## src/rtl/mips_alu_hilo_pkg.sv

```systemverilog
// Shared ALU function codes and HI/LO classification predicates for the
// MIPS ALU and its HI/LO register stage.
package mips_alu_hilo_pkg;

  typedef enum logic [4:0] {
    FUNC_ADD,
    FUNC_ADDU,
    FUNC_SUB,
    FUNC_SUBU,
    FUNC_AND,
    FUNC_OR,
    FUNC_XOR,
    FUNC_NOR,
    FUNC_SLT,
    FUNC_SLTU,
    FUNC_SLL,
    FUNC_SRL,
    FUNC_SRA,
    FUNC_MULS,
    FUNC_MULU,
    FUNC_DIVS,
    FUNC_DIVU,
    FUNC_MTLO,
    FUNC_MTHI,
    FUNC_MFLO,
    FUNC_MFHI
  } mips_alu_func_t;

  // Any function that reads or writes HI/LO must wait out an in-flight divide.
  function automatic logic mips_alu_func_is_hilo(input mips_alu_func_t f);
    return f inside {FUNC_MULS, FUNC_MULU, FUNC_DIVS, FUNC_DIVU,
                     FUNC_MTLO, FUNC_MTHI, FUNC_MFLO, FUNC_MFHI};
  endfunction

  function automatic logic mips_alu_func_is_div(input mips_alu_func_t f);
    return f inside {FUNC_DIVS, FUNC_DIVU};
  endfunction

endpackage

```

## src/rtl/mips_alu_div_step.sv

```systemverilog
// One combinational restoring-division iteration on the {rem, quo} pair.
module mips_alu_div_step #(
  parameter int DATA_W = 32
) (
  input  logic [DATA_W-1:0] rem_in,
  input  logic [DATA_W-1:0] quo_in,
  input  logic [DATA_W-1:0] divisor,
  output logic [DATA_W-1:0] rem_out,
  output logic [DATA_W-1:0] quo_out
);

  // The shifted remainder can reach 2*divisor-1, so the trial uses one extra bit;
  // its MSB is the borrow.
  logic [DATA_W:0] rem_sh;
  logic [DATA_W:0] diff;

  always_comb begin
    rem_sh = {rem_in, quo_in[DATA_W-1]};
    diff   = rem_sh - {1'b0, divisor};
    if (diff[DATA_W]) begin
      rem_out = rem_sh[DATA_W-1:0];
      quo_out = {quo_in[DATA_W-2:0], 1'b0};
    end else begin
      rem_out = diff[DATA_W-1:0];
      quo_out = {quo_in[DATA_W-2:0], 1'b1};
    end
  end

endmodule

```

## src/rtl/mips_alu_hilo.sv

```systemverilog
// HI/LO register stage behind the ALU with an iterative radix-2 divider.
// Optional build macro MIPS_ALU_HILO_EARLY_OUT_EN: skip iterations when |divisor| > |dividend|.
module mips_alu_hilo
  import mips_alu_hilo_pkg::*;
#(
  parameter int DATA_W = 32,
  parameter int CNT_W  = $clog2(DATA_W) + 1
) (
  input  logic              clock,
  input  logic              reset_n,
  input  logic              in_valid,
  input  mips_alu_func_t    func,
  input  logic [DATA_W-1:0] data1,
  input  logic [DATA_W-1:0] data2,
  input  logic [DATA_W-1:0] alu_lo,
  input  logic [DATA_W-1:0] alu_hi,
  input  logic              flush,
  output logic              stall,
  output logic              busy,
  output logic              div_done,
  output logic [DATA_W-1:0] reg_lo,
  output logic [DATA_W-1:0] reg_hi
);

  typedef enum logic [1:0] {ST_IDLE, ST_RUN, ST_FIX} state_t;

  state_t            state_q, state_d;
  logic [CNT_W-1:0]  cnt_q, cnt_d;
  logic [DATA_W-1:0] rem_q, rem_d, quo_q, quo_d, dvsr_q, dvsr_d;
  logic [DATA_W-1:0] lo_q, lo_d, hi_q, hi_d;
  logic              qneg_q, qneg_d, rneg_q, rneg_d, done_q, done_d;

  logic              accept, d1_neg, d2_neg;
  logic [DATA_W-1:0] mag1, mag2, step_rem, step_quo;

  assign busy     = (state_q != ST_IDLE);
  assign stall    = in_valid & busy & mips_alu_func_is_hilo(func);
  assign accept   = in_valid & ~stall & ~flush & (state_q == ST_IDLE);
  assign div_done = done_q;
  assign reg_lo   = lo_q;
  assign reg_hi   = hi_q;

  // Signed divide works on magnitudes; MIN maps onto itself, which is the
  // correct unsigned magnitude 2^(DATA_W-1).
  assign d1_neg = (func == FUNC_DIVS) & data1[DATA_W-1];
  assign d2_neg = (func == FUNC_DIVS) & data2[DATA_W-1];
  assign mag1   = d1_neg ? -data1 : data1;
  assign mag2   = d2_neg ? -data2 : data2;

  mips_alu_div_step #(.DATA_W(DATA_W)) u_div_step (
    .rem_in  (rem_q),
    .quo_in  (quo_q),
    .divisor (dvsr_q),
    .rem_out (step_rem),
    .quo_out (step_quo)
  );

  always_comb begin
    // NOTE: every variable gets a hold/default value first so no path through
    // the case statements leaves it unassigned, which would infer a latch.
    state_d = state_q;
    cnt_d   = cnt_q;
    rem_d   = rem_q;
    quo_d   = quo_q;
    dvsr_d  = dvsr_q;
    qneg_d  = qneg_q;
    rneg_d  = rneg_q;
    lo_d    = lo_q;
    hi_d    = hi_q;
    done_d  = 1'b0;

    unique case (state_q)
      ST_IDLE: begin
        if (accept) begin
          case (func)
            FUNC_MULS, FUNC_MULU: begin
              lo_d = alu_lo;
              hi_d = alu_hi;
            end
            FUNC_MTLO: lo_d = alu_lo;
            FUNC_MTHI: hi_d = alu_hi;
            FUNC_DIVS, FUNC_DIVU: begin
              if (data2 == '0) begin
                lo_d   = '1;
                hi_d   = data1;
                done_d = 1'b1;
              end else begin
                dvsr_d  = mag2;
                quo_d   = mag1;
                rem_d   = '0;
                qneg_d  = d1_neg ^ d2_neg;
                rneg_d  = d1_neg;
                cnt_d   = CNT_W'(DATA_W);
                state_d = ST_RUN;
`ifdef MIPS_ALU_HILO_EARLY_OUT_EN
                if (mag2 > mag1) begin
                  quo_d   = '0;
                  rem_d   = mag1;
                  state_d = ST_FIX;
                end
`endif
              end
            end
            default: ;
          endcase
        end
      end

      ST_RUN: begin
        if (flush) begin
          state_d = ST_IDLE;
        end else begin
          rem_d = step_rem;
          quo_d = step_quo;
          cnt_d = cnt_q - 1'b1;
          if (cnt_q == CNT_W'(1)) state_d = ST_FIX;
        end
      end

      ST_FIX: begin
        state_d = ST_IDLE;
        if (!flush) begin
          lo_d   = qneg_q ? -quo_q : quo_q;
          hi_d   = rneg_q ? -rem_q : rem_q;
          done_d = 1'b1;
        end
      end

      default: state_d = ST_IDLE;
    endcase
  end

  // NOTE: sequential state uses non-blocking assignments so every flop samples
  // the pre-edge values, independent of statement order.
  always_ff @(posedge clock or negedge reset_n) begin
    if (!reset_n) begin
      state_q <= ST_IDLE;
      cnt_q   <= '0;
      rem_q   <= '0;
      quo_q   <= '0;
      dvsr_q  <= '0;
      qneg_q  <= 1'b0;
      rneg_q  <= 1'b0;
      lo_q    <= '0;
      hi_q    <= '0;
      done_q  <= 1'b0;
    end else begin
      state_q <= state_d;
      cnt_q   <= cnt_d;
      rem_q   <= rem_d;
      quo_q   <= quo_d;
      dvsr_q  <= dvsr_d;
      qneg_q  <= qneg_d;
      rneg_q  <= rneg_d;
      lo_q    <= lo_d;
      hi_q    <= hi_d;
      done_q  <= done_d;
    end
  end

endmodule

```

## config.mk

```make
export PLATFORM = asap7
export DESIGN_NAME = mips_alu_hilo
export DESIGN_NICKNAME = d
export VERILOG_FILES = /design/src/rtl/mips_alu_hilo_pkg.sv /design/src/rtl/mips_alu_div_step.sv /design/src/rtl/mips_alu_hilo.sv
export SDC_FILE = /design/constraint.sdc
export NUM_CORES = 1
export LEC_CHECK = 0
export BUFFER_PORTS_ARGS = -buffer_cell BUFx4_ASAP7_75t_R
export CAP_MARGIN = 20
export CORE_ASPECT_RATIO = 1.5
export CORE_MARGIN = 1
export CORE_UTILIZATION = 50
export CORNER = TC
export CTS_BUF_LIST = BUFx16f_ASAP7_75t_R
export DETAILED_ROUTE_END_ITERATION = 16
export PLACE_DENSITY = 0.71
export SLEW_MARGIN = 20
export SYNTH_ARGS = -nofsm -noshare
export SYNTH_HDL_FRONTEND = slang
export SYNTH_HIERARCHICAL = 1
export SYNTH_MINIMUM_KEEP_SIZE = 0
export SYNTH_SLANG_ARGS = --single-unit
export TNS_END_PERCENT = 10
```

## constraint.sdc

```tcl
# times in ps, capacitances in fF
create_clock -name clock -period 1100 [get_ports clock]
set_input_delay 55 -clock clock [delete_from_list [all_inputs] [get_ports clock]]
set_output_delay 55 -clock clock [all_outputs]
set_load 0.5 [all_outputs]
```

## asap7_excerpts/config.mk

```make
# Some lines of asap7/config.mk
# The design's config.mk overrides what is set with ?=.
export DONT_USE_CELLS          = *x1p*_ASAP7* *xp*_ASAP7*
export DONT_USE_CELLS          += SDF* ICG*
export MIN_ROUTING_LAYER       ?= M2
export MIN_CLK_ROUTING_LAYER   ?= M4
export MAX_ROUTING_LAYER       ?= M7
```

## asap7_excerpts/tech.lef

```lef
# Some lines of asap7/lef/asap7_tech_1x_201209.lef
LAYER M1
  TYPE ROUTING ;
  DIRECTION VERTICAL ;
  PITCH 0.036 ;
  WIDTH 0.018 ;
END M1
LAYER M2
  TYPE ROUTING ;
  DIRECTION HORIZONTAL ;
  WIDTH 0.018 ;
  PITCH 0.045 0.036 ;
END M2
LAYER M3
  TYPE ROUTING ;
  DIRECTION VERTICAL ;
  PITCH 0.036 ;
  WIDTH 0.018 ;
END M3
LAYER M4
  TYPE ROUTING ;
  DIRECTION HORIZONTAL ;
  PITCH 0.048 ;
  WIDTH 0.024 ;
END M4
LAYER M5
  TYPE ROUTING ;
  DIRECTION VERTICAL ;
  PITCH 0.048 ;
  WIDTH 0.024 ;
END M5
LAYER M6
  TYPE ROUTING ;
  DIRECTION HORIZONTAL ;
  PITCH 0.064 ;
  WIDTH 0.032 ;
END M6
LAYER M7
  TYPE ROUTING ;
  DIRECTION VERTICAL ;
  PITCH 0.064 ;
  WIDTH 0.032 ;
  TYPE ROUTING ;
  DIRECTION VERTICAL ;
END M7
# Some lines of asap7/lef/asap7sc7p5t_28_R_1x_220121a.lef
SITE asap7sc7p5t
  CLASS CORE ;
  SIZE 0.054 BY 0.270 ;
END asap7sc7p5t
```

## asap7_excerpts/setRC.tcl

```tcl
# Some lines of asap7/setRC.tcl
# Resistance in kohm and capacitance in fF, per um of wire. Final timing uses extracted values instead.
set_layer_rc -layer M2 -resistance 4.62311E-02 -capacitance 1.84542E-01
set_layer_rc -layer M3 -resistance 3.63251E-02 -capacitance 1.53955E-01
set_layer_rc -layer M4 -resistance 2.03083E-02 -capacitance 1.89434E-01
set_layer_rc -layer M5 -resistance 1.93005E-02 -capacitance 1.71593E-01
set_layer_rc -layer M6 -resistance 1.18619E-02 -capacitance 1.76146E-01
set_layer_rc -layer M7 -resistance 1.25311E-02 -capacitance 1.47030E-01
set_wire_rc -signal -resistance 3.23151E-02 -capacitance 1.73323E-01
set_wire_rc -clock -resistance 5.13971E-02 -capacitance 1.44549E-01
```

## asap7_excerpts/cells.lib

```liberty
/* Excerpt of the cell library that the flow read, with its values unchanged. Cells: for some kinds
   of gate, the type with the most instances after synthesis. Some cells of the worst setup path
   after synthesis are included. Some of that path's arcs have their delay table, with only the
   index points near the path's slews and loads. Further tables are examples, with their first few
   index points only. All files have the units and conditions of the first. Everything else is left
   out. */
/* asap7/lib/NLDM/asap7sc7p5t_AO_RVT_TT_nldm_211120.lib.gz */
library (asap7sc7p5t_AO_RVT_TT_nldm_211120) {
  delay_model : table_lookup;
  capacitive_load_unit (1,ff);
  leakage_power_unit : "1pW";
  time_unit : "1ps";
  voltage_unit : "1V";
  input_threshold_pct_fall : 50;
  input_threshold_pct_rise : 50;
  nom_temperature : 25;
  nom_voltage : 0.7;
  output_threshold_pct_fall : 50;
  output_threshold_pct_rise : 50;
  slew_lower_threshold_pct_fall : 10;
  slew_lower_threshold_pct_rise : 10;
  slew_upper_threshold_pct_fall : 90;
  slew_upper_threshold_pct_rise : 90;
  operating_conditions (PVT_0P7V_25C) {
    process : 1;
    temperature : 25;
    voltage : 0.7;
  }
  lu_table_template (delay_template_7x7_x1) {
    variable_1 : input_net_transition;
    variable_2 : total_output_net_capacitance;
  }
  power_lut_template (power_template_7x7_x1) {
    variable_1 : input_transition_time;
    variable_2 : total_output_net_capacitance;
  }
  cell (AO21x1_ASAP7_75t_R) {
    area : 0.08748;
    leakage_power () {
      value : 121.333;
    }
    pin (Y) {
      direction : output;
      function : "(A1 * A2) + (B)";
      internal_power () {
        related_pin : "B";
        when : "(!A1 * !A2)";
        rise_power (power_template_7x7_x1) {
          index_1 ("5, 10, 20");
          index_2 ("0.72, 1.44, 2.88");
          values ( \
            "0.101072, 0.105126, 0.108445", \
            "0.096912, 0.100737, 0.104178", \
            "0.092836, 0.0960597, 0.100402" \
          );
        }
      }
    }
    pin (A1) {
      direction : input;
      capacitance : 0.556025;
    }
    pin (A2) {
      direction : input;
      capacitance : 0.57002;
    }
    pin (B) {
      direction : input;
      capacitance : 0.570737;
    }
  }
  cell (AOI21x1_ASAP7_75t_R) {
    area : 0.11664;
    pin (Y) {
      direction : output;
      function : "(!A1 * !B) + (!A2 * !B)";
      timing () {
        related_pin : "A1";
        timing_sense : negative_unate;
        timing_type : combinational;
        cell_rise (delay_template_7x7_x1) {
          index_1 ("10, 20");
          index_2 ("2.88, 5.76");
          values ( \
            "19.7324, 31.0021", \
            "22.2574, 33.635" \
          );
        }
      }
    }
    pin (A1) {
      direction : input;
      capacitance : 1.11252;
    }
    pin (A2) {
      direction : input;
      capacitance : 0.963289;
    }
    pin (B) {
      direction : input;
      capacitance : 1.13437;
    }
  }
}
/* asap7/lib/NLDM/asap7sc7p5t_INVBUF_RVT_TT_nldm_220122.lib.gz */
library (asap7sc7p5t_INVBUF_RVT_TT_nldm_211120) {
  lu_table_template (delay_template_7x7_x1) {
    variable_1 : input_net_transition;
    variable_2 : total_output_net_capacitance;
  }
  cell (INVx1_ASAP7_75t_R) {
    area : 0.04374;
    leakage_power () {
      value : 51.1588;
    }
    pin (Y) {
      direction : output;
      function : "!A";
      timing () {
        related_pin : "A";
        timing_sense : negative_unate;
        timing_type : combinational;
        cell_fall (delay_template_7x7_x1) {
          index_1 ("10, 20, 40");
          index_2 ("2.88, 5.76, 11.52");
          values ( \
            "14.8368, 24.1492, 42.761", \
            "18.4017, 27.697, 46.399", \
            "24.5832, 35.049, 53.655" \
          );
        }
      }
    }
    pin (A) {
      direction : input;
      capacitance : 0.619928;
    }
  }
}
/* asap7/lib/NLDM/asap7sc7p5t_OA_RVT_TT_nldm_211120.lib.gz */
library (asap7sc7p5t_OA_RVT_TT_nldm_211120) {
  lu_table_template (delay_template_7x7_x1) {
    variable_1 : input_net_transition;
    variable_2 : total_output_net_capacitance;
  }
  cell (OA211x2_ASAP7_75t_R) {
    area : 0.11664;
    pin (Y) {
      direction : output;
      function : "(A1 * B * C) + (A2 * B * C)";
      timing () {
        related_pin : "A2";
        timing_sense : positive_unate;
        timing_type : combinational;
        cell_fall (delay_template_7x7_x1) {
          index_1 ("10, 20");
          index_2 ("1.44, 2.88");
          values ( \
            "32.887, 36.8456", \
            "35.7935, 39.7477" \
          );
        }
      }
    }
    pin (A1) {
      direction : input;
      capacitance : 0.488092;
    }
    pin (A2) {
      direction : input;
      capacitance : 0.516908;
    }
    pin (B) {
      direction : input;
      capacitance : 0.393812;
    }
    pin (C) {
      direction : input;
      capacitance : 0.404454;
    }
  }
  cell (OA21x2_ASAP7_75t_R) {
    area : 0.10206;
    leakage_power () {
      value : 177.822;
    }
    pin (Y) {
      direction : output;
      function : "(A1 * B) + (A2 * B)";
    }
    pin (A1) {
      direction : input;
      capacitance : 0.554684;
    }
    pin (A2) {
      direction : input;
      capacitance : 0.584891;
    }
    pin (B) {
      direction : input;
      capacitance : 0.572654;
    }
  }
}
/* asap7/lib/NLDM/asap7sc7p5t_SEQ_RVT_TT_nldm_220123.lib */
library (asap7sc7p5t_SEQ_RVT_TT_nldm_220123) {
  power_lut_template (passive_power_template_7x1) {
    variable_1 : input_transition_time;
  }
  cell (DFFASRHQNx1_ASAP7_75t_R) {
    area : 0.37908;
    leakage_power () {
      value : 288.555;
    }
    pin (QN) {
      direction : output;
      function : "IQN";
    }
    pin (CLK) {
      direction : input;
      capacitance : 0.462899;
      internal_power () {
        when : "(!D * !RESETN * !SETN * !QN)";
        rise_power (passive_power_template_7x1) {
          index_1 ("5, 10");
          values ( \
            "0.267014, 0.264108" \
          );
        }
      }
    }
    pin (D) {
      direction : input;
      capacitance : 0.561679;
    }
    pin (RESETN) {
      direction : input;
      capacitance : 0.73979;
    }
    pin (SETN) {
      direction : input;
      capacitance : 1.07945;
    }
    ff (IQN,IQNN) {
      clear : "!SETN";
      clocked_on : "CLK";
      next_state : "!D";
      preset : "!RESETN";
    }
  }
}
/* asap7/lib/NLDM/asap7sc7p5t_SIMPLE_RVT_TT_nldm_211120.lib.gz */
library (asap7sc7p5t_SIMPLE_RVT_TT_nldm_211120) {
  lu_table_template (delay_template_7x7_x1) {
    variable_1 : input_net_transition;
    variable_2 : total_output_net_capacitance;
  }
  cell (AND3x2_ASAP7_75t_R) {
    area : 0.10206;
    pin (Y) {
      direction : output;
      function : "(A * B * C)";
      timing () {
        related_pin : "B";
        timing_sense : positive_unate;
        timing_type : combinational;
        cell_rise (delay_template_7x7_x1) {
          index_1 ("10, 20, 40");
          index_2 ("1.44, 2.88, 5.76");
          values ( \
            "29.0595, 33.2905, 40.3121", \
            "31.3807, 35.5937, 42.6091", \
            "35.785, 40.0174, 47.0362" \
          );
        }
      }
    }
    pin (A) {
      direction : input;
      capacitance : 0.590458;
    }
    pin (B) {
      direction : input;
      capacitance : 0.550805;
    }
    pin (C) {
      direction : input;
      capacitance : 0.584114;
    }
  }
}
```

# The excerpt's cells in the synthesized netlist
synth_cells_by_type:
  columns: ["cell_type", "count", "total_area_um2"]
  rows:
  - ["AO21x1", 233, 20.383]
  - ["INVx1", 229, 10.016]
  - ["DFFASRHQNx1", 171, 64.823]
  - ["OA21x2", 150, 15.309]
  - ["OA211x2", 44, 5.132]
  - ["AOI21x1", 29, 3.383]
  - ["AND3x2", 1, 0.102]
  - ["other types (40)", 1125, 124.819]
  - ["all cells", 1982, 243.967]

# Slew, load and delay along the worst setup path after synthesis
# Ideal clock, no wire load.
synth_path_start:
  path_type: "reg2reg"
  launch_clock_arrival_ps: 0.0
synth_path_arcs:
  columns: ["cell_type", "pins", "edges", "in_slew_ps", "fanout", "load_fF", "arc_delay_ps"]
  rows:
  - ["DFFASRHQNx1", "CLK->QN", "rise->rise", 0.0, 3, 2.27, 59.7]
  - ["INVx1", "A->Y", "rise->fall", 33.9, 6, 3.76, 25.8]
  - ["INVx1", "A->Y", "fall->rise", 31.5, 2, 1.45, 18.5]
  - ["AND2x2", "A->Y", "rise->rise", 21.2, 1, 1.49, 23.5]
  - ["FAx1", "CI->CON", "rise->fall", 12.3, 2, 1.79, 22.9]
  - ["MAJx2", "C->Y", "fall->fall", 38.0, 2, 1.10, 35.5]
  - ["OA211x2", "A2->Y", "fall->fall", 11.6, 1, 0.55, 30.9]
  - ["OR3x1", "B->Y", "fall->fall", 12.5, 3, 1.57, 33.3]
  - ["AO21x1", "A1->Y", "fall->fall", 17.6, 1, 0.63, 23.3]
  - ["BUFx3", "A->Y", "fall->fall", 9.4, 7, 5.52, 23.8]
  - ["AOI21x1", "A1->Y", "fall->rise", 17.0, 4, 3.47, 23.8]
  - ["AND3x2", "B->Y", "rise->rise", 36.7, 5, 2.97, 39.5]
  - ["BUFx3", "A->Y", "rise->rise", 21.6, 10, 6.77, 28.8]
  - ["AOI211x1", "C->Y", "rise->fall", 24.0, 1, 0.96, 14.0]
  - ["XOR2x2", "B->Y", "fall->rise", 24.7, 1, 0.59, 36.9]
  - ["AND3x1", "A->Y", "rise->rise", 9.5, 1, 0.56, 22.3]
  - ["AO21x1", "B->Y", "rise->rise", 11.8, 1, 0.56, 15.4]
synth_path_end:
  arrival_ps: 477.6
  t_required_ps: 1080.8
  setup_slack_ps: 603.1

==> results.sh <==
export IMPL_cts_sinks=171
export IMPL_area_growth_pct=13.36
export IMPL_combPwrFrac=0.480
export IMPL_grt_max_degree=67
export IMPL_crit_path_end_kind="flop"
export IMPL_crit_fanout=14
export IMPL_drt_wirelength_per_cell_um=2.607
export IMPL_p_leak_nw=230.9
export IMPL_worstRegToRegCells=15
export IMPL_dr_total_vias=19407
export IMPL_syn_avg_cell_area_um2=0.1231
export IMPL_drtAntennaViolNets=0
export IMPL_fillers=2603
export IMPL_p_sw_uw=332.8
export IMPL_status="finished clean"
export IMPL_drc_errors=0
export IMPL_crit_type="reg -> reg"
export IMPL_power_total_uw=900.2
export IMPL_post_cts_setup_buffers=0
export IMPL_path_clk_slew_ps=16
export IMPL_timing_fmax_mhz=1709
export IMPL_setup_viol=0
export IMPL_synth_seq_cells=171
export IMPL_netlist_instances=1982
export IMPL_grt_pass1_vias=17473
export IMPL_post_route_period_util=0.5320
export IMPL_yosysTopAreaCell="DFFASRHQNx1"
export IMPL_fin_skew_ps=6.574
export IMPL_wirelength_um=6398
export IMPL_hpwl_um=5246
export IMPL_finalWeightedCongestion=0.6545
export IMPL_dieArea_um2=582.1
export IMPL_synth_top_cell_area_share=0.2657
export IMPL_clkPwrFrac=0.235
export IMPL_cts_resized=0
export IMPL_period_needed_ps=585.2
export IMPL_yosysWarningCount=33
export IMPL_drive_gt1_frac=0.3568
export IMPL_drt_iter0_drc=479
export IMPL_pwr_share_seq=0.285
export IMPL_holdBufCountCts=0
export IMPL_worstPathRequired_ps=1142
export IMPL_tightest_slew_ps=226.2
export IMPL_cts_tree="done"
export IMPL_final_cell_area_um2=276.6
export IMPL_r2r_end="quo_q[0]"
export IMPL_yosys_cell_types_count=47
export IMPL_num_rows=99
export IMPL_cap_violations=0
export IMPL_cts_made_buffers=17
export IMPL_antenna_cells=0
export IMPL_power_density_mw_per_mm2=3255
export IMPL_rr_startpoint="quo_q[31]"
export IMPL_start_util=0.5076
export IMPL_synthesis_area_um2=244.0
export IMPL_drt_first_pass_iters=4
export IMPL_rrSetupSlack_ps=515
export IMPL_grt_usage=0.1310
export IMPL_portBuffers=203
export IMPL_io_pins=204
export IMPL_power_internal_uw=567.2
export IMPL_vias_per_cell=7.908
export IMPL_grt_pass1_wl_um=9571
export IMPL_sw_frac_of_total=0.3697
export IMPL_vdd_drop_max_mv=1.672
export IMPL_nets=2381
export IMPL_placed_cell_area_um2=267.2
export IMPL_cp_arrival_ps=627
export IMPL_core_um2=480.7
export IMPL_rsz0062_at_grt="no"
export IMPL_clk_path_buf_depth=2
export IMPL_fin_setup_tns_ps=0
export IMPL_cp_start_kind="flop"
export IMPL_die_w_um=20.04
export IMPL_slew_headroom=0.2930
export IMPL_die_h_um=29.05
export IMPL_drv_slew=0
export IMPL_grt_remaining_overflow=0
export IMPL_hold_viol_final=0
export IMPL_insertion_delay_ps=64
export IMPL_root_buffer="BUFx16f"
export IMPL_synthTopCellsByArea="DFFASRHQNx1, AO21x1, XNOR2x2"
export IMPL_min_path_type="in -> async"
export IMPL_cts_max_level=4
export IMPL_ys_seq_area_frac=0.2657
==> synth_stat cells, drive strengths merged <==
cell type and instances:
AO21 246, INV 229, DFFASRHQN 171, BUF 154
AND3 151, OA21 150, XNOR2 141, OR3 116
AND2 97, AND4 63, NAND2 57, OAI21 47
OA211 44, XOR2 41, OR4 38, AOI21 29
NOR2 26, OR2 25, MAJ 23, AOI211 20
AO221 16, AND5 15, AO31 14, OAI22 14
AO32 12, OR5 12, NAND3 6, OA31 6
AOI221 4, OA22 4, AO211 3, AO22 2
NOR3 2, AO222 1, FA 1, OA221 1
TIEHI 1
==> cell families after synthesis <==
group	share of synthesized area
AND/OR/NAND/NOR	0.2302
adder cells (fa/ha/maj)	0.01321
flip-flops	0.2657
AO/OA/AOI/OAI	0.2772
other	0.0001793
XOR/XNOR	0.1208
buffers and inverters	0.09269
==> metrics by stage <==
step                      worst slack [ps]    util  std cells  hold WS [ps]
after CTS                            513.7  0.5731       2449         11.93
after floorplan                      603.1       -       2152         33.84
after global placement               517.0  0.5543       2412         56.63
after global routing                 495.3  0.5754       2454         10.82
after detailed placement             519.8  0.5559       2417         57.32
final                                514.8  0.5754       2454         9.700
==> flip-flops by register name (all words and copies together) (netlist names) <==
register,flops
quo_q,32
reg_lo,32
qneg_q,1
rneg_q,1
div_done,1
state_q,2
rem_q,32
dvsr_q,32
cnt_q,6
reg_hi,32
==> layout make-up <==
class / instances / area, um2 / area share
Multi-Input combinational cell: 1427 / 156.5 / 0.5659
Sequential cell: 171 / 64.82 / 0.2344
Timing Repair Buffer: 226 / 23.66 / 0.08556
Inverter: 229 / 10.02 / 0.03622
Tie cell: 171 / 7.480 / 0.02704
Tap cell: 198 / 5.774 / 0.02088
Clock buffer: 17 / 5.453 / 0.01972
Clock inverter: 15 / 2.858 / 0.01033
==> how the worst max path moves through the flow <==
stage,startpoint,to,cells after the start
finish,quo_q[31],quo_q[0],15
CTS,quo_q[31],rem_q[31],14
detailed placement,quo_q[31],rem_q[31],14
global route,quo_q[31],quo_q[0],15
global placement,data2[3],dvsr_q[2],6
floorplan,quo_q[31],rem_q[28],16
==> worst max-delay path: stages (launching register included) <==
cell and delay [ps]:
DFFASRHQNx1 65, INVx1 37, INVx1 27, AND2x2 26, FAx1 24, MAJx2 37
OA211x2 31, OR3x1 35, AO21x1 47, AOI21x1 35, AO21x1 69, AND2x4 37
AND3x1 26, AO21x1 16, OR2x2 19, OA21x2 21
==> metal layers <==
| metal | wire (um) | vias to the layer above | part of all wire | global-route usage |
|---|---|---|---|---|
| M7 | 21 | - | 0.0033 | 0.003675 |
| M6 | 1 | 6 | 0.00016 | 0.0001059 |
| M5 | 216 | 8 | 0.034 | 0.03590 |
| M4 | 589 | 170 | 0.092 | 0.02883 |
| M3 | 3605 | 1227 | 0.56 | 0.3153 |
| M2 | 1963 | 10726 | 0.31 | 0.2471 |
| M1 | - | 7270 | - | - |
==> cells in the final DEF (no fill, tap or decap), types with 4 or more instances in the layout <==
cell type and n:
OR5x1 12, OR2x2 25, OA22x2 4, AOI221x1 4
OA31x2 6, BUFx16f 19, DFFASRHQNx1 171, AND5x1 15
AND4x1 63, AOI211x1 20, OA211x2 44, OAI22x1 14
AND2x2 96, XNOR2x2 123, AO21x1 232, NAND3x1 6
INVx1 229, AO32x1 12, AOI21x1 29, NOR2x1 25
OR4x1 38, XNOR2x1 18, AO21x2 14, AO31x2 14
CKINVDCx6p67 4, AO221x1 16, OA21x2 150, BUFx3 13
TIEHIx1 171, XOR2x2 40, BUFx6f 8, MAJx2 23
BUFx4 203, OR3x1 116, OAI21x1 47, NAND2x1 57
AND3x1 150
==> power groups by stage <==
| stage | Combinational [mW] | Sequential [mW] | Clock, mW |
|---|---|---|---|
| 2_1_floorplan | 0.349 | 0.252 | 0 |
| 3_3_place_gp | 0.425 | 0.259 | 0 |
| 3_5_place_dp | 0.429 | 0.260 | 0 |
| 4_1_cts | 0.430 | 0.256 | 0.212 |
| 5_1_grt | 0.449 | 0.259 | 0.218 |
| 6_report | 0.432 | 0.257 | 0.212 |
No activity file was read; power rests on OpenSTA's default activity.
